`src/rtl/project_pkg.sv`:
```
// Shared types and constants for the image-decode SRAM sequencer.
package project_pkg;

  localparam int SRAM_AW = 18;
  localparam int SRAM_DW = 16;

  typedef enum logic [2:0] {
    S_SEQ_IDLE      = 3'd0,
    S_SEQ_UART_INIT = 3'd1,
    S_SEQ_UART_RX   = 3'd2,
    S_SEQ_M2        = 3'd3,
    S_SEQ_M1        = 3'd4,
    S_SEQ_DONE      = 3'd5
  } seq_state_type;

  localparam logic [1:0] MODE_FULL = 2'd0;
  localparam logic [1:0] MODE_M1   = 2'd1;
  localparam logic [1:0] MODE_M2   = 2'd2;
  localparam logic [1:0] MODE_NONE = 2'd3;

  typedef struct packed {
    logic [SRAM_AW-1:0] addr;
    logic [SRAM_DW-1:0] wdata;
    logic               we_n;
  } sram_req_t;

endpackage

```
`src/rtl/decode_sequencer_if.sv`:
```
// Requester, handshake and SRAM-port bundle around the decode sequencer.
interface decode_sequencer_if;
  import project_pkg::*;

  logic               UART_RX_I;
  logic [1:0]         mode_i;
  logic [SRAM_AW-1:0] uart_addr_i, m2_addr_i, m1_addr_i, vga_addr_i;
  logic [SRAM_DW-1:0] uart_wdata_i, m2_wdata_i, m1_wdata_i;
  logic               uart_we_n_i, m2_we_n_i, m1_we_n_i;
  logic               uart_init_o, uart_enable_o;
  logic               m2_start_o, m2_done_i, m1_start_o, m1_done_i;
  logic               vga_enable_o;
  logic [SRAM_AW-1:0] sram_addr_o;
  logic [SRAM_DW-1:0] sram_wdata_o;
  logic               sram_we_n_o;
  logic [2:0]         owner_o;
  logic               timeout_err_o;

  // Environment side: requesters, milestones, VGA and SRAM controller.
  modport master (
    output UART_RX_I, mode_i,
    output uart_addr_i, uart_wdata_i, uart_we_n_i,
    output m2_addr_i, m2_wdata_i, m2_we_n_i, m2_done_i,
    output m1_addr_i, m1_wdata_i, m1_we_n_i, m1_done_i,
    output vga_addr_i,
    input  uart_init_o, uart_enable_o, m2_start_o, m1_start_o, vga_enable_o,
    input  sram_addr_o, sram_wdata_o, sram_we_n_o, owner_o, timeout_err_o
  );

  // Sequencer side.
  modport slave (
    input  UART_RX_I, mode_i,
    input  uart_addr_i, uart_wdata_i, uart_we_n_i,
    input  m2_addr_i, m2_wdata_i, m2_we_n_i, m2_done_i,
    input  m1_addr_i, m1_wdata_i, m1_we_n_i, m1_done_i,
    input  vga_addr_i,
    output uart_init_o, uart_enable_o, m2_start_o, m1_start_o, vga_enable_o,
    output sram_addr_o, sram_wdata_o, sram_we_n_o, owner_o, timeout_err_o
  );
endinterface

```
`src/rtl/decode_sequencer_sram_port_mux.sv`:
```
// Combinational 4-way SRAM request selector keyed on the current owner.
module sram_port_mux
  import project_pkg::*;
(
  input  seq_state_type      owner,
  input  sram_req_t          uart_req,
  input  sram_req_t          m2_req,
  input  sram_req_t          m1_req,
  input  logic [SRAM_AW-1:0] vga_addr,
  output sram_req_t          sram_req
);
  always_comb begin
    sram_req = '{addr: vga_addr, wdata: '0, we_n: 1'b1};
    case (owner)
      S_SEQ_UART_INIT,
      S_SEQ_UART_RX: sram_req = uart_req;
      S_SEQ_M2:      sram_req = m2_req;
      S_SEQ_M1:      sram_req = m1_req;
      default:       sram_req = '{addr: vga_addr, wdata: '0, we_n: 1'b1};
    endcase
  end
endmodule

```
`src/rtl/decode_sequencer.sv`:
```
// SRAM ownership sequencer: UART receive, then M2/M1 decode with watchdogs,
// then hand the port back to the VGA reader.
module decode_sequencer
  import project_pkg::*;
#(
  parameter logic [25:0] UART_TIMEOUT = 26'd49999999,
  parameter logic [25:0] MS_TIMEOUT   = 26'd50000000
) (
  input logic               CLOCK_50_I,
  input logic               resetn,
  decode_sequencer_if.slave bus
);
  seq_state_type state;
  logic [25:0]   timer;
  logic          vga_en, uart_init, uart_en, m1_start, m2_start, err;
  sram_req_t     sram_req;

  always_ff @(posedge CLOCK_50_I or negedge resetn) begin
    if (!resetn) begin
      state     <= S_SEQ_IDLE;
      timer     <= '0;
      vga_en    <= 1'b1;
      uart_init <= 1'b0;
      uart_en   <= 1'b0;
      m1_start  <= 1'b0;
      m2_start  <= 1'b0;
      err       <= 1'b0;
    end else begin
      uart_init <= 1'b0;
      m1_start  <= 1'b0;
      m2_start  <= 1'b0;
      case (state)
        S_SEQ_IDLE:
          if (!bus.UART_RX_I) begin
            state     <= S_SEQ_UART_INIT;
            uart_init <= 1'b1;
            timer     <= '0;
            vga_en    <= 1'b0;
          end
        S_SEQ_UART_INIT: begin
          uart_en <= 1'b1;
          state   <= S_SEQ_UART_RX;
        end
        // A write in the expiry cycle restarts the idle window, so the exit
        // is always a full timeout after the last write.
        S_SEQ_UART_RX:
          if (!bus.uart_we_n_i) timer <= '0;
          else if (timer == UART_TIMEOUT) begin
            uart_en <= 1'b0;
            timer   <= '0;
            case (bus.mode_i)
              MODE_FULL, MODE_M2: begin state <= S_SEQ_M2; m2_start <= 1'b1; end
              MODE_M1:            begin state <= S_SEQ_M1; m1_start <= 1'b1; end
              default:            state <= S_SEQ_DONE;
            endcase
          end else timer <= timer + 26'd1;
        // done is checked before the watchdog so a coincident done wins.
        S_SEQ_M2:
          if (bus.m2_done_i) begin
            timer <= '0;
            if (bus.mode_i == MODE_FULL) begin
              state    <= S_SEQ_M1;
              m1_start <= 1'b1;
            end else state <= S_SEQ_DONE;
          end else if (timer == MS_TIMEOUT) begin
            err   <= 1'b1;
            timer <= '0;
            state <= S_SEQ_DONE;
          end else timer <= timer + 26'd1;
        S_SEQ_M1:
          if (bus.m1_done_i) begin
            timer <= '0;
            state <= S_SEQ_DONE;
          end else if (timer == MS_TIMEOUT) begin
            err   <= 1'b1;
            timer <= '0;
            state <= S_SEQ_DONE;
          end else timer <= timer + 26'd1;
        S_SEQ_DONE: begin
          vga_en <= 1'b1;
          timer  <= '0;
          state  <= S_SEQ_IDLE;
        end
        default: state <= S_SEQ_IDLE;
      endcase
    end
  end

  sram_port_mux u_mux (
    .owner    (state),
    .uart_req ('{addr: bus.uart_addr_i, wdata: bus.uart_wdata_i, we_n: bus.uart_we_n_i}),
    .m2_req   ('{addr: bus.m2_addr_i,   wdata: bus.m2_wdata_i,   we_n: bus.m2_we_n_i}),
    .m1_req   ('{addr: bus.m1_addr_i,   wdata: bus.m1_wdata_i,   we_n: bus.m1_we_n_i}),
    .vga_addr (bus.vga_addr_i),
    .sram_req (sram_req)
  );

  assign bus.sram_addr_o   = sram_req.addr;
  assign bus.sram_wdata_o  = sram_req.wdata;
  assign bus.sram_we_n_o   = sram_req.we_n;
  assign bus.owner_o       = state;
  assign bus.vga_enable_o  = vga_en;
  assign bus.uart_init_o   = uart_init;
  assign bus.uart_enable_o = uart_en;
  assign bus.m1_start_o    = m1_start;
  assign bus.m2_start_o    = m2_start;
  assign bus.timeout_err_o = err;
endmodule

```
`src/flat_wrapper.sv`:
```
// flat-port wrapper written by rule: the top's interface ports become plain ports
module decode_sequencer_flat import project_pkg::*;
#(
  parameter logic [25:0] UART_TIMEOUT = 26'd49999999,
  parameter logic [25:0] MS_TIMEOUT   = 26'd50000000
)
  (CLOCK_50_I, resetn, bus_UART_RX_I, bus_mode_i, bus_uart_addr_i, bus_uart_wdata_i, bus_uart_we_n_i, bus_m2_addr_i, bus_m2_wdata_i, bus_m2_we_n_i, bus_m2_done_i, bus_m1_addr_i, bus_m1_wdata_i, bus_m1_we_n_i, bus_m1_done_i, bus_vga_addr_i, bus_uart_init_o, bus_uart_enable_o, bus_m2_start_o, bus_m1_start_o, bus_vga_enable_o, bus_sram_addr_o, bus_sram_wdata_o, bus_sram_we_n_o, bus_owner_o, bus_timeout_err_o);
  decode_sequencer_if bus_i ();
  input logic CLOCK_50_I;
  input logic resetn;
  input wire logic [$bits(bus_i.UART_RX_I)-1:0] bus_UART_RX_I;
  input wire logic [$bits(bus_i.mode_i)-1:0] bus_mode_i;
  input wire logic [$bits(bus_i.uart_addr_i)-1:0] bus_uart_addr_i;
  input wire logic [$bits(bus_i.uart_wdata_i)-1:0] bus_uart_wdata_i;
  input wire logic [$bits(bus_i.uart_we_n_i)-1:0] bus_uart_we_n_i;
  input wire logic [$bits(bus_i.m2_addr_i)-1:0] bus_m2_addr_i;
  input wire logic [$bits(bus_i.m2_wdata_i)-1:0] bus_m2_wdata_i;
  input wire logic [$bits(bus_i.m2_we_n_i)-1:0] bus_m2_we_n_i;
  input wire logic [$bits(bus_i.m2_done_i)-1:0] bus_m2_done_i;
  input wire logic [$bits(bus_i.m1_addr_i)-1:0] bus_m1_addr_i;
  input wire logic [$bits(bus_i.m1_wdata_i)-1:0] bus_m1_wdata_i;
  input wire logic [$bits(bus_i.m1_we_n_i)-1:0] bus_m1_we_n_i;
  input wire logic [$bits(bus_i.m1_done_i)-1:0] bus_m1_done_i;
  input wire logic [$bits(bus_i.vga_addr_i)-1:0] bus_vga_addr_i;
  output wire logic [$bits(bus_i.uart_init_o)-1:0] bus_uart_init_o;
  output wire logic [$bits(bus_i.uart_enable_o)-1:0] bus_uart_enable_o;
  output wire logic [$bits(bus_i.m2_start_o)-1:0] bus_m2_start_o;
  output wire logic [$bits(bus_i.m1_start_o)-1:0] bus_m1_start_o;
  output wire logic [$bits(bus_i.vga_enable_o)-1:0] bus_vga_enable_o;
  output wire logic [$bits(bus_i.sram_addr_o)-1:0] bus_sram_addr_o;
  output wire logic [$bits(bus_i.sram_wdata_o)-1:0] bus_sram_wdata_o;
  output wire logic [$bits(bus_i.sram_we_n_o)-1:0] bus_sram_we_n_o;
  output wire logic [$bits(bus_i.owner_o)-1:0] bus_owner_o;
  output wire logic [$bits(bus_i.timeout_err_o)-1:0] bus_timeout_err_o;
  assign bus_i.UART_RX_I = bus_UART_RX_I;
  assign bus_i.mode_i = bus_mode_i;
  assign bus_i.uart_addr_i = bus_uart_addr_i;
  assign bus_i.uart_wdata_i = bus_uart_wdata_i;
  assign bus_i.uart_we_n_i = bus_uart_we_n_i;
  assign bus_i.m2_addr_i = bus_m2_addr_i;
  assign bus_i.m2_wdata_i = bus_m2_wdata_i;
  assign bus_i.m2_we_n_i = bus_m2_we_n_i;
  assign bus_i.m2_done_i = bus_m2_done_i;
  assign bus_i.m1_addr_i = bus_m1_addr_i;
  assign bus_i.m1_wdata_i = bus_m1_wdata_i;
  assign bus_i.m1_we_n_i = bus_m1_we_n_i;
  assign bus_i.m1_done_i = bus_m1_done_i;
  assign bus_i.vga_addr_i = bus_vga_addr_i;
  assign bus_uart_init_o = bus_i.uart_init_o;
  assign bus_uart_enable_o = bus_i.uart_enable_o;
  assign bus_m2_start_o = bus_i.m2_start_o;
  assign bus_m1_start_o = bus_i.m1_start_o;
  assign bus_vga_enable_o = bus_i.vga_enable_o;
  assign bus_sram_addr_o = bus_i.sram_addr_o;
  assign bus_sram_wdata_o = bus_i.sram_wdata_o;
  assign bus_sram_we_n_o = bus_i.sram_we_n_o;
  assign bus_owner_o = bus_i.owner_o;
  assign bus_timeout_err_o = bus_i.timeout_err_o;
  decode_sequencer #(.UART_TIMEOUT(UART_TIMEOUT), .MS_TIMEOUT(MS_TIMEOUT)) u_core (.CLOCK_50_I(CLOCK_50_I), .resetn(resetn), .bus(bus_i));
endmodule
```
`config.mk`:
```
export PLATFORM = ihp-sg13g2
export DESIGN_NAME = decode_sequencer_flat
export DESIGN_NICKNAME = d
export VERILOG_FILES = /design/src/rtl/project_pkg.sv /design/src/rtl/decode_sequencer_if.sv /design/src/rtl/decode_sequencer_sram_port_mux.sv /design/src/rtl/decode_sequencer.sv /design/src/flat_wrapper.sv
export SDC_FILE = /design/constraint.sdc
export NUM_CORES = 1
export LEC_CHECK = 0
export CAP_MARGIN = 25
export CORE_MARGIN = 20
export CORE_UTILIZATION = 40
export DETAILED_ROUTE_END_ITERATION = 7
export DONT_BUFFER_PORTS = 1
export GPL_ROUTABILITY_DRIVEN = 1
export GPL_TIMING_DRIVEN = 0
export PLACE_DENSITY = 0.53
export SLEW_MARGIN = 20
export SYNTH_ARGS = -nofsm -noshare
export SYNTH_HDL_FRONTEND = slang
export SYNTH_SLANG_ARGS = --single-unit
export TNS_END_PERCENT = 50
```
`constraint.sdc`:
```
create_clock -name CLOCK_50_I -period 2.3 [get_ports CLOCK_50_I]
set_clock_uncertainty 0.2 [all_clocks]
set_input_delay 0.46 -clock CLOCK_50_I [delete_from_list [all_inputs] [get_ports CLOCK_50_I]]
set_output_delay 0.46 -clock CLOCK_50_I [all_outputs]
set_load 0.01 [all_outputs]
```
; Word-level counts from Yosys, hierarchy flattened
; Cells that the tools add are included.
[classes]
mux = 38
eq_ne = 14
n_addsub = 1
reduce_logical = 13
[op_table]
columns = operator, n
row1 = 26-bit two-way mux, 6
row2 = 26-bit one-hot mux with 5 select lines, 1
row3 = 35-bit one-hot mux with 3 select lines, 1
row4 = 26-bit equality test (second input constant), 2
row5 = 26-bit by 1-bit adder with 26-bit output (second input constant), 1
row6 = 1-bit two-way mux, 18
row7 = 3-bit two-way mux, 6
row8 = 3-bit one-hot mux with 5 select lines, 1
row9 = 3-bit AND reduction, 3
row10 = 2-bit != test (second input constant), 4
row11 = 1-bit one-hot mux with 2 select lines, 4
row12 = 3-bit by 2-bit equality test with 1-bit output (second input constant), 2
row13 = 3-bit equality test (second input constant), 2
row14 = 3-bit one-hot mux with 2 select lines, 1
row15 = 2-bit nonzero test, 3
row16 = 5-bit nonzero test, 1
row17 = 2-bit AND reduction, 2
row18 = 2-bit OR reduction, 2
row19 = 3-bit by 1-bit equality test with 1-bit output (second input constant), 1
row20 = 3-bit logical NOT, 1
row21 = 2-bit by 1-bit equality test with 1-bit output (second input constant), 1
row22 = 2-bit equality test (second input constant), 1
row23 = 2-bit logical NOT, 1
row24 = 2-bit by 1-bit != test with 1-bit output (second input constant), 1
[totals]
inputBits = 130
ff_bits = 35

; Depth between registers and ports, before layout
; Gate-level depths: netlist (run 1).
[depth]
ltp_word = 6
ltp_mapped = 9
ltp_nobuf = 5

; By module
; Synthesis (run 1) repeated with hierarchy kept, for this count alone.
[unflattened]
cells_unflattened = 478
area_unflattened_um2 = 6337.5
[by_module_without_submodules]
columns = mod, cells_per_inst, instances, seq_area_each_um2, area_per_inst_um2
row1 = decode_sequencer, 220, 1, 1714.6, 3507.1
row2 = sram_port_mux, 258, 1, 0.0, 2830.5

; Least setup slack after synthesis (run 1)
; Ideal clock, no wire load.
[synth_timing]
path_kind = register to output
startpoint = register u_core.state[1], in the netlist u_core.bus.owner_o[1]
endpoint = output port bus_sram_addr_o[5]
required_time_ps = 1640
slack_ps = 561
arrival_time_ps = 1079
path_stages_with_launch = 7
cell_sequence = dfrbpq_1 buf_2 buf_1 buf_1 mux2_1 o21ai_1 o21ai_1
[synth_between]
elab_chain_len = 3
word_cells_on_any_way = 6
[synth_rtl]
columns = item, line_no
row1 = from (decl), decode_sequencer.sv:13  ; seq_state_type state;
row2 = from (signal assigned), decode_sequencer.sv:20  ; state <= S_SEQ_IDLE;
row3 = from (signal assigned), decode_sequencer.sv:35  ; state <= S_SEQ_UART_INIT;
row4 = from (signal assigned), decode_sequencer.sv:42  ; state <= S_SEQ_UART_RX;
row5 = 3-bit by 1-bit equality test with 1-bit output or 3-bit by 2-bit equality test with 1-bit output (tied branches), decode_sequencer_sram_port_mux.sv:14  ; case (owner)
row6 = 2-bit OR reduction, decode_sequencer_sram_port_mux.sv:14
row7 = 35-bit one-hot mux with 3 select lines (*), decode_sequencer_sram_port_mux.sv:14
row8 = to (decl), flat_wrapper.sv:30  ; output wire logic [$bits(bus_i.sram_addr_o)-1:0] bus_sram_addr_o;
; Every way passes the cells marked *; elsewhere a longest branch is shown, timed or not.

; Worst setup path after layout (run 1)
[layout_timing]
startpoint = register u_core.state[1], in the netlist u_core.bus.owner_o[1]
endpoint = output port bus_sram_wdata_o[15]
[layout_between]
elab_chain_len = 3
word_cells_on_any_way = 6
[layout_rtl]
columns = item, line_no
row1 = 3-bit by 1-bit equality test with 1-bit output or 3-bit by 2-bit equality test with 1-bit output (tied branches), decode_sequencer_sram_port_mux.sv:14
row2 = 2-bit OR reduction, decode_sequencer_sram_port_mux.sv:14
row3 = 35-bit one-hot mux with 3 select lines (*), decode_sequencer_sram_port_mux.sv:14
row4 = to (decl), flat_wrapper.sv:31  ; output wire logic [$bits(bus_i.sram_wdata_o)-1:0] bus_sram_wdata_o;
; Marked as above.

==> results.yml, run 1 <==
status:
  status: "completed"
floorplanning:
  tap_cells: 0
  ioPinCount: 174
  core_mm2: 0.0144
  initial_utilization_pct: 42.3
  die_w_um: 163
  die_y_um: 163
  std_cell_rows: 31
  die_area_mm2: 0.0267
yosys:
  avgSynthCellArea_um2: 13.4
  synth_seq_cells: 35
  synth_cell_types: 30
  seq_area_frac_synth_pct: 28.2
  syn_inst: 455
  syn-cell-area_mm2: 0.00608
  ys_warn_count: 1
  synth_nets: 585
run:
  maxCapViolCount: 0
route:
  firstDrtPassIters: 5
  wl_metal3_mm: 8.07
  ant_nets: 0
  metal2Wirelength_mm: 8.58
  postRouteWirelength_mm: 17.4
  viasPerCell: 6.88
  wl_metal4_um: 739
  drt-initial-drc-count: 155
  vias: 3424
  wl_per_cell_um: 34.9
  drc_errors: 0
clocking:
  htreeDepth: 3
  clk_latency_ns: 0.23
  cts_hold_buf: 0
  cts_setup_buffers: 0
  cts_made_buffers: 9
  cts_sinks: 35
  cts-root-buf: "buf_4"
  clkSlewWorstSetupHoldPaths_ns: 0.04
  cts_tree: "done"
  cts_buffer_depth: 2
critical_path:
  reg2reg_from: "u_core.timer[2]"
  critical_path.startpoint_type: "register"
  critPathKind: "register to output port"
  critPathMaxFanout: 8
  required_ns: 1.64
  endpoint_kind: "output port"
  cp_cell_sequence: "buf_4, buf_1, buf_4, buf_2, buf_4, mux2_1, a22oi_1, o21ai_1"
  worstRegToRegCells: 7
  reg2reg_slack_ns: 0.15
  cpPeakStageDelay_ns: 0.23
  r2r-end: "u_core.timer[15]"
  slowest_stage: "dfrbpq_1"
  cp.arrival_ns: 1.49
  path_common_cell: "buf_4"
layout:
  final_common_cell: "o21ai_1"
  nNetsFinal: 625
  mostFrequentLayoutCells: "o21ai_1, nand2_1, mux2_1"
  fillers: 940
  n_antenna_cell: 0
  layout-drive-gt1-share_pct: 11.4
  syn2layout_area_growth_pct: 8.20
global_route:
  grt_pass1_wl_mm: 26.0
  antenna_found_initial: 0
  grt_max_degree: 36
  grt_overflow: 0
  track_usage_pct: 8.84
  grt_pass1_vias: 3528
timing:
  rsz0062_at_grt: "no"
  fmax_mhz: 464
  tns_ns: 0
  period_share_pct: 93.6
  setup_slack_ns: 0.146
  setup_violations: 0
  hold_violations: 0
  drv_fanout: 0
  hold_slack_ns: 0.0860
  slew_viol_final: 0
  period_minus_slack_ns: 2.15
  maxSlewHeadroom_pct: 84.0
  tightest_slew_ns: 0.400
placement:
  port_buffers: 0
  hpwl_mm: 14.5
  gp_congestion: 0.574
  place_ws_ns: -0.113
hold_path:
  worstHoldPathCells: 1
  worst_hold_startpoint: "bus_UART_RX_I"
  holdPathEnd: "u_core.bus.uart_init_o"
  hp-class: "input port to register"
power_and_ir_drop:
  p_leak_nw: 507
  power.density_mw_per_mm2: 460
  vdd_drop_max_mv: 10.5
[logic make-up (layout without fill, tap and decap cells)]
logic type / Yosys count / after routing / share of synthesized area (%)
mux: 44 / 44 / 13.1
simple gates: 190 / 190 / 28.0
compound gates: 105 / 105 / 17.6
buf+inv: 59 / 102 / 7.84
xor+xnor: 22 / 22 / 5.25
flops: 35 / 35 / 28.2
[cells in the mapped netlist]
cell type / instances / share of area (%)
a21o_1: 3 / 0.63
a21oi_1: 7 / 1.0
a221oi_1: 11 / 2.6
a22oi_1: 26 / 4.6
and2_1: 16 / 2.4
and3_2: 1 / 0.21
and4_1: 1 / 0.24
buf_1: 33 / 3.9
buf_2: 4 / 0.60
buf_4: 3 / 0.72
buf_8: 3 / 1.2
dfrbpq_1: 35 / 28
inv_1: 16 / 1.4
mux2_1: 44 / 13
nand2_1: 50 / 6.0
nand2_2: 1 / 0.18
nand2b_1: 14 / 2.1
nand3_1: 17 / 2.5
nand3b_1: 2 / 0.42
nand4_1: 11 / 2.0
nor2_1: 28 / 3.3
nor2_2: 10 / 1.8
nor2b_1: 4 / 0.60
nor3_1: 6 / 0.89
nor4_1: 20 / 3.6
o21ai_1: 58 / 8.7
or2_1: 3 / 0.45
or3_1: 2 / 0.42
or4_1: 4 / 0.95
xnor2_1: 22 / 5.2
[repair_timing]
item | CTS | global route
gates cloned | 0 | 0
gates resized for setup | 16 | 24
setup endpoints to repair | 31 | 32
pin swaps | 1 | 4
[sequential cells by signal (all words and copies together) (netlist names)]
register	count
u_core.bus.owner_o	3
u_core.bus.vga_enable_o	1
u_core.timer	26
u_core.bus.timeout_err_o	1
u_core.bus.m1_start_o	1
u_core.bus.uart_enable_o	1
u_core.bus.uart_init_o	1
u_core.bus.m2_start_o	1
[critical path: cells and delay by family, from the launching register on]
family | cells | cell delay [ns]
multiplexers | 1 | 0.16
buffers and inverters | 5 | 0.64
flip-flops | 1 | 0.23
AO/OA/AOI/OAI | 2 | 0.24
[metal layers]
metal / vias up / share of wire, % / GRT usage [%]
Metal5: - / 0.098 / 0
Metal4: 2 / 4.2 / 0.137
Metal3: 115 / 46 / 14.4
Metal2: 1578 / 49 / 21.7
Metal1: 1729 / - / -
[cell type report]
cell class,count,area [um2],area share [%]
Clock inverter,5,27.2,0.413
Inverter,16,87.1,1.32
Clock buffer,9,131,1.98
Buffer,43,406,6.17
Sequential cell,35,1720,26.1
Timing Repair Buffer,29,321,4.88
Multi-Input combinational cell,361,3890,59.1
[how the worst max path moves through the flow]
stage	start	to	slack (ns)	cells after the start
CTS	u_core.bus.owner_o[0]	bus_sram_wdata_o[15]	-0.006	8
global route	u_core.bus.owner_o[1]	bus_sram_addr_o[13]	0.005	9
global placement	u_core.bus.owner_o[1]	bus_sram_addr_o[9]	0.28	6
floorplan	u_core.bus.owner_o[1]	bus_sram_addr_o[5]	0.56	6
finish	u_core.bus.owner_o[1]	bus_sram_wdata_o[15]	0.15	8
detailed placement	u_core.bus.owner_o[2]	bus_sram_addr_o[9]	-0.11	9
[report_power, final]
group	switching (W)	internal (W)
Sequential	0.0000379	0.000895
Combinational	0.00105	0.000747
Clock	0.000147	0.000150
[through the flow]
step	area, um2	util (%)	std cells	total power [W]
floorplan	6080	-	455	0.00217
global placement	6080	42.3	455	0.00252
detailed placement	6290	43.7	484	0.00265
CTS	6490	45.1	498	0.00298
global route	6580	45.7	498	0.00325
finish	6580	45.7	498	0.00303
(Power assumes the default switching activity.)
==> run 2, diff against run 1 <==
--- a/config.mk
+++ b/config.mk
@@ -6,13 +6,15 @@
 export NUM_CORES = 1
 export LEC_CHECK = 0
 export CAP_MARGIN = 25
+export CELL_PAD_IN_SITES_DETAIL_PLACEMENT = 0
+export CELL_PAD_IN_SITES_GLOBAL_PLACEMENT = 1
 export CORE_MARGIN = 20
 export CORE_UTILIZATION = 40
 export DETAILED_ROUTE_END_ITERATION = 7
 export DONT_BUFFER_PORTS = 1
 export GPL_ROUTABILITY_DRIVEN = 1
 export GPL_TIMING_DRIVEN = 0
-export PLACE_DENSITY = 0.53
+export PLACE_DENSITY = 0.69
 export SLEW_MARGIN = 20
 export SYNTH_ARGS = -nofsm -noshare
 export SYNTH_HDL_FRONTEND = slang
==> results.yml, run 2 (synthesized netlist as in run 1, its figures left out) <==
status:
  status: "completed"
layout:
  nNetsFinal: 625
  utilization_pct: 45.6
  mostFrequentLayoutCells: "o21ai_1, nand2_1, mux2_1"
  largest_register_ff_count: 26
  layout-drive-gt1-share_pct: 11.4
  largest-register: "u_core.timer"
  n_antenna_cell: 0
  final_common_cell: "o21ai_1"
  fillers: 934
  syn2layout_area_growth_pct: 7.96
power_and_ir_drop:
  p_leak_nw: 508
  power.density_mw_per_mm2: 461
  clkPwrFrac_pct: 10.0
  vdd_drop_max_mv: 5.28
  power_w: 0.00303
  p_int_w: 0.00178
  power.switching_w: 0.00125
  p_comb_share_pct: 59.1
  seq_power_share_pct: 30.9
  switching_share_pct: 41.2
clocking:
  cts_made_buffers: 9
  clk_latency_ns: 0.23
  clkSlewWorstSetupHoldPaths_ns: 0.04
  cts_sinks: 35
  cts-root-buf: "buf_4"
  cts_hold_buf: 0
  cts_tree: "done"
  cts_buffer_depth: 2
  htreeDepth: 3
timing:
  period_share_pct: 94.3
  maxSlewHeadroom_pct: 85.4
  hold_violations: 0
  drv_fanout: 0
  fmax_mhz: 461
  setup_violations: 0
  slew_viol_final: 0
  tightest_slew_ns: 0.366
  period_minus_slack_ns: 2.17
  rsz0062_at_grt: "no"
hold_path:
  holdPathEnd: "u_core.bus.uart_init_o"
  hp-class: "input port to register"
  worst_hold_startpoint: "bus_UART_RX_I"
  worstHoldPathCells: 1
floorplanning:
  std_cell_rows: 31
  core_mm2: 0.0144
  die_y_um: 163
  die_w_um: 163
  die_area_mm2: 0.0267
  tap_cells: 0
  initial_utilization_pct: 42.3
  ioPinCount: 174
placement:
  port_buffers: 0
  gp_congestion: 0.564
  hpwl_mm: 14.4
route:
  firstDrtPassIters: 4
  drc_errors: 0
  ant_nets: 0
  vias: 3349
  wl_per_cell_um: 34.7
  viasPerCell: 6.72
  postRouteWirelength_mm: 17.3
  drt-initial-drc-count: 204
global_route:
  antenna_found_initial: 0
  grt_max_degree: 36
  grt_overflow: 0
  grt_pass1_wl_mm: 25.5
  grt_pass1_vias: 3439
  track_usage_pct: 8.70
critical_path:
  endpoint_kind: "output port"
  reg2reg_slack_ns: 0.19
  critPathMaxFanout: 8
  critPathKind: "register to output port"
  critical_path.startpoint_type: "register"
  worstRegToRegCells: 7
  required_ns: 1.64
  cp.arrival_ns: 1.51
  r2r-end: "u_core.timer[23]"
  reg2reg_from: "u_core.timer[2]"
run:
  maxCapViolCount: 0
run 2: changes by cell type in the layout (fill, tap and decap cells not counted):
| cell | before | now |
|---|---|---|
| dfrbpq_2 | 2 | 3 |
| dfrbpq_1 | 33 | 32 |
| buf_1 | 38 | 39 |
| buf_8 | 5 | 4 |
run 2: stage by stage:
stage                     setup WS (ns)  cells  hold WS, ns  cell area (um2)  TNS [ns]
after floorplan                   0.561    455       0.0853             6080         0
after global placement            0.262    455        0.113             6080         0
after detailed placement         -0.137    484        0.117             6290     -1.60
after CTS                        0.0177    498       0.0792             6510         0
after global routing            0.00228    498       0.0631             6570         0
final                             0.131    498       0.0837             6570         0
run 2: worst max path at each step:
| stage | startpoint | to | slack (ns) | cells past startpoint |
|---|---|---|---|---|
| final | u_core.bus.owner_o[1] | bus_sram_addr_o[16] | 0.13 | 9 |
| after detailed placement | u_core.bus.owner_o[2] | bus_sram_addr_o[16] | -0.14 | 9 |
| after floorplan | u_core.bus.owner_o[1] | bus_sram_addr_o[5] | 0.56 | 6 |
| after global placement | u_core.bus.owner_o[1] | bus_sram_addr_o[9] | 0.26 | 6 |
| after global routing | u_core.bus.owner_o[1] | bus_sram_addr_o[16] | 0.002 | 9 |
| after CTS | u_core.bus.owner_o[1] | bus_sram_addr_o[13] | 0.02 | 8 |
run 2: routing by layer:
metal   vias to the layer above  wire length [um]  track usage (%)
Metal3                       65              8170             14.3
Metal1                     1731                 -                -
Metal5                        -                 0                0
Metal4                        0               215                0
Metal2                     1553              8870             21.4
run 2: area by class of cell:
class	count	area [um2]	area share [%]
inverter	16	87.1	1.33
buffer	43	406	6.19
clock buffer	9	131	1.99
multi-input combinational	361	3890	59.3
timing repair buffer	29	305	4.64
sequential	35	1720	26.2
clock inverter	5	27.2	0.414
run 2: worst max-delay path: stages, from the launching register on:
cell	delay (ns)
dfrbpq_2	0.21
buf_4	0.10
nor2_1	0.08
buf_2	0.10
buf_2	0.15
buf_2	0.14
buf_2	0.15
mux2_1	0.18
nand2_1	0.05
o21ai_1	0.12
run 2: power by group through the flow:
stage | clock network (W) | registers, W | logic (W)
final | 0.000302 | 0.000935 | 0.00179
after global routing | 0.000333 | 0.000940 | 0.00196
after CTS | 0.000307 | 0.000932 | 0.00175
after detailed placement | 0 | 0.000943 | 0.00170
after global placement | 0 | 0.000942 | 0.00158
after floorplan | 0 | 0.000928 | 0.00124
run 2: repair_timing:
action / CTS / global route
setup buffers: 0 / 0
setup endpoints to repair: 31 / 32
pin swaps: 2 / 4
gates resized for setup: 20 / 18
==> run 3, diff against run 2 <==
--- a/config.mk
+++ b/config.mk
@@ -10,11 +10,13 @@
 export CELL_PAD_IN_SITES_GLOBAL_PLACEMENT = 1
 export CORE_MARGIN = 20
 export CORE_UTILIZATION = 40
+export CTS_BUF_LIST = sg13g2_buf_16
 export DETAILED_ROUTE_END_ITERATION = 7
 export DONT_BUFFER_PORTS = 1
 export GPL_ROUTABILITY_DRIVEN = 1
 export GPL_TIMING_DRIVEN = 0
 export PLACE_DENSITY = 0.69
+export REMOVE_ABC_BUFFERS = 1
 export SLEW_MARGIN = 20
 export SYNTH_ARGS = -nofsm -noshare
 export SYNTH_HDL_FRONTEND = slang
==> constraint.sdc (replaced) <==
create_clock -name CLOCK_50_I -period 2.7 [get_ports CLOCK_50_I]
set_clock_uncertainty 0.2 [all_clocks]
set_input_delay 0.54 -clock CLOCK_50_I [delete_from_list [all_inputs] [get_ports CLOCK_50_I]]
set_output_delay 0.54 -clock CLOCK_50_I [all_outputs]
set_load 0.01 [all_outputs]
==> results.yml, run 3 (synthesized netlist as in run 1, its figures left out) <==
timing:
  hold_slack_ns: 0.119
  fmax_mhz: 407
  drv_fanout: 0
  rsz0062_at_grt: "no"
  setup_slack_ns: 0.242
  period_share_pct: 91.0
  setup_violations: 0
  tns_ns: 0
  slew_viol_final: 0
  maxSlewHeadroom_pct: 83.5
  period_minus_slack_ns: 2.46
  tightest_slew_ns: 0.414
  hold_violations: 0
clocking:
  clk_latency_ns: 0.16
  cts_sinks: 35
  cts-root-buf: "buf_16"
  cts_made_buffers: 9
  clkSlewWorstSetupHoldPaths_ns: 0.02
  cts_buffer_depth: 2
  htreeDepth: 3
  cts_tree: "done"
route:
  drt-initial-drc-count: 219
  viasPerCell: 6.93
  wl_per_cell_um: 33.6
  top_layer: "Metal4"
  ant_nets: 0
  wl_metal3_mm: 7.29
  wl_metal4_um: 411
  postRouteWirelength_mm: 16.0
  drc_errors: 0
  vias: 3307
  firstDrtPassIters: 4
  metal2Wirelength_mm: 8.31
layout:
  n_antenna_cell: 0
  largest-register: "u_core.timer"
  utilization_pct: 45.2
  nNetsFinal: 604
  layout-drive-gt1-share_pct: 4.82
  mostFrequentLayoutCells: "o21ai_1, nand2_1, buf_1"
  fillers: 873
  final_common_cell: "o21ai_1"
  syn2layout_area_growth_pct: 6.92
  multi_input_comb_area_mm2: 0.00390
  area.sequential_mm2: 0.00171
  largest_register_ff_count: 26
status:
  status: "completed"
power_and_ir_drop:
  p_leak_nw: 524
  vdd_drop_max_mv: 18.5
  power.density_mw_per_mm2: 434
  power_w: 0.00283
floorplanning:
  ioPinCount: 174
  std_cell_rows: 31
  die_w_um: 163
  die_y_um: 163
  die_area_mm2: 0.0267
  tap_cells: 0
  core_mm2: 0.0144
  initial_utilization_pct: 42.3
global_route:
  track_usage_pct: 7.89
  grt_overflow: 0
  grt_pass1_vias: 3266
  antenna_found_initial: 0
  grt_max_degree: 36
  grt_pass1_wl_mm: 23.4
placement:
  gp_congestion: 0.576
  place_ws_ns: 0.248
  port_buffers: 0
  hpwl_mm: 13.4
critical_path:
  critical_path.startpoint_type: "register"
  required_ns: 1.96
  critPathMaxFanout: 8
  critPathKind: "register to output port"
  cp.arrival_ns: 1.72
  endpoint_kind: "output port"
run:
  maxCapViolCount: 0
hold_path:
  hp-class: "register to register"
[run 3: what timing repair did]
action | 4_1_cts | 5_1_grt
setup buffers | 0 | 0
hold buffers | 0 | 0
gates resized for setup | 0 | 2
endpoints found under the setup margin | 0 | 16
[run 3: path summary, 6_finish.rpt]
path / from / to / cells after the start / slack (ns)
worst min-delay path: u_core.timer[11] / u_core.timer[11] / 2 / 0.12
worst min register to register: u_core.timer[11] / u_core.timer[11] / 2 / 0.12
max in group asynchronous: resetn / u_core.timer[4] / 0 / 1.99
worst max register to register: u_core.bus.owner_o[1] / u_core.timer[12] / 11 / 0.59
worst max-delay path: u_core.bus.owner_o[1] / bus_sram_wdata_o[2] / 10 / 0.24
min in group asynchronous: resetn / u_core.timer[13] / 0 / 0.28
[run 3: final cells by class]
class | count | share of cell area (%)
clock buffers | 9 | 6.28
clock inverters | 5 | 0.418
inverters | 16 | 1.34
multi-input cells | 361 | 59.9
flip-flops and latches | 35 | 26.4
repair buffers | 51 | 5.72
[run 3: routing by layer]
layer,GRT usage [%],vias to the layer above
Metal5,0,-
Metal4,0.120,0
Metal3,12.4,74
Metal2,20.0,1542
Metal1,-,1691
[run 3: where the power goes]
| part | total [W] | switching (W) | internal (W) |
|---|---|---|---|
| clock network | 0.000676 | 0.000187 | 0.000489 |
| logic | 0.00137 | 0.000849 | 0.000517 |
| registers | 0.000784 | 0.0000201 | 0.000764 |
[run 3: stage by stage]
step	cells	cell area, um2
final	477	6500
after detailed placement	463	6060
after global placement	412	5690
after CTS	477	6500
after floorplan	412	5690
after global routing	477	6500
[run 3: critical path: stages, from the launching register on]
cell and delay [ns]:
dfrbpq_1 0.16, buf_1 0.10, buf_1 0.13, buf_1 0.14
buf_1 0.17, nor2_2 0.12, buf_2 0.18, and2_1 0.17
buf_1 0.19, nand2_1 0.09, o21ai_1 0.10
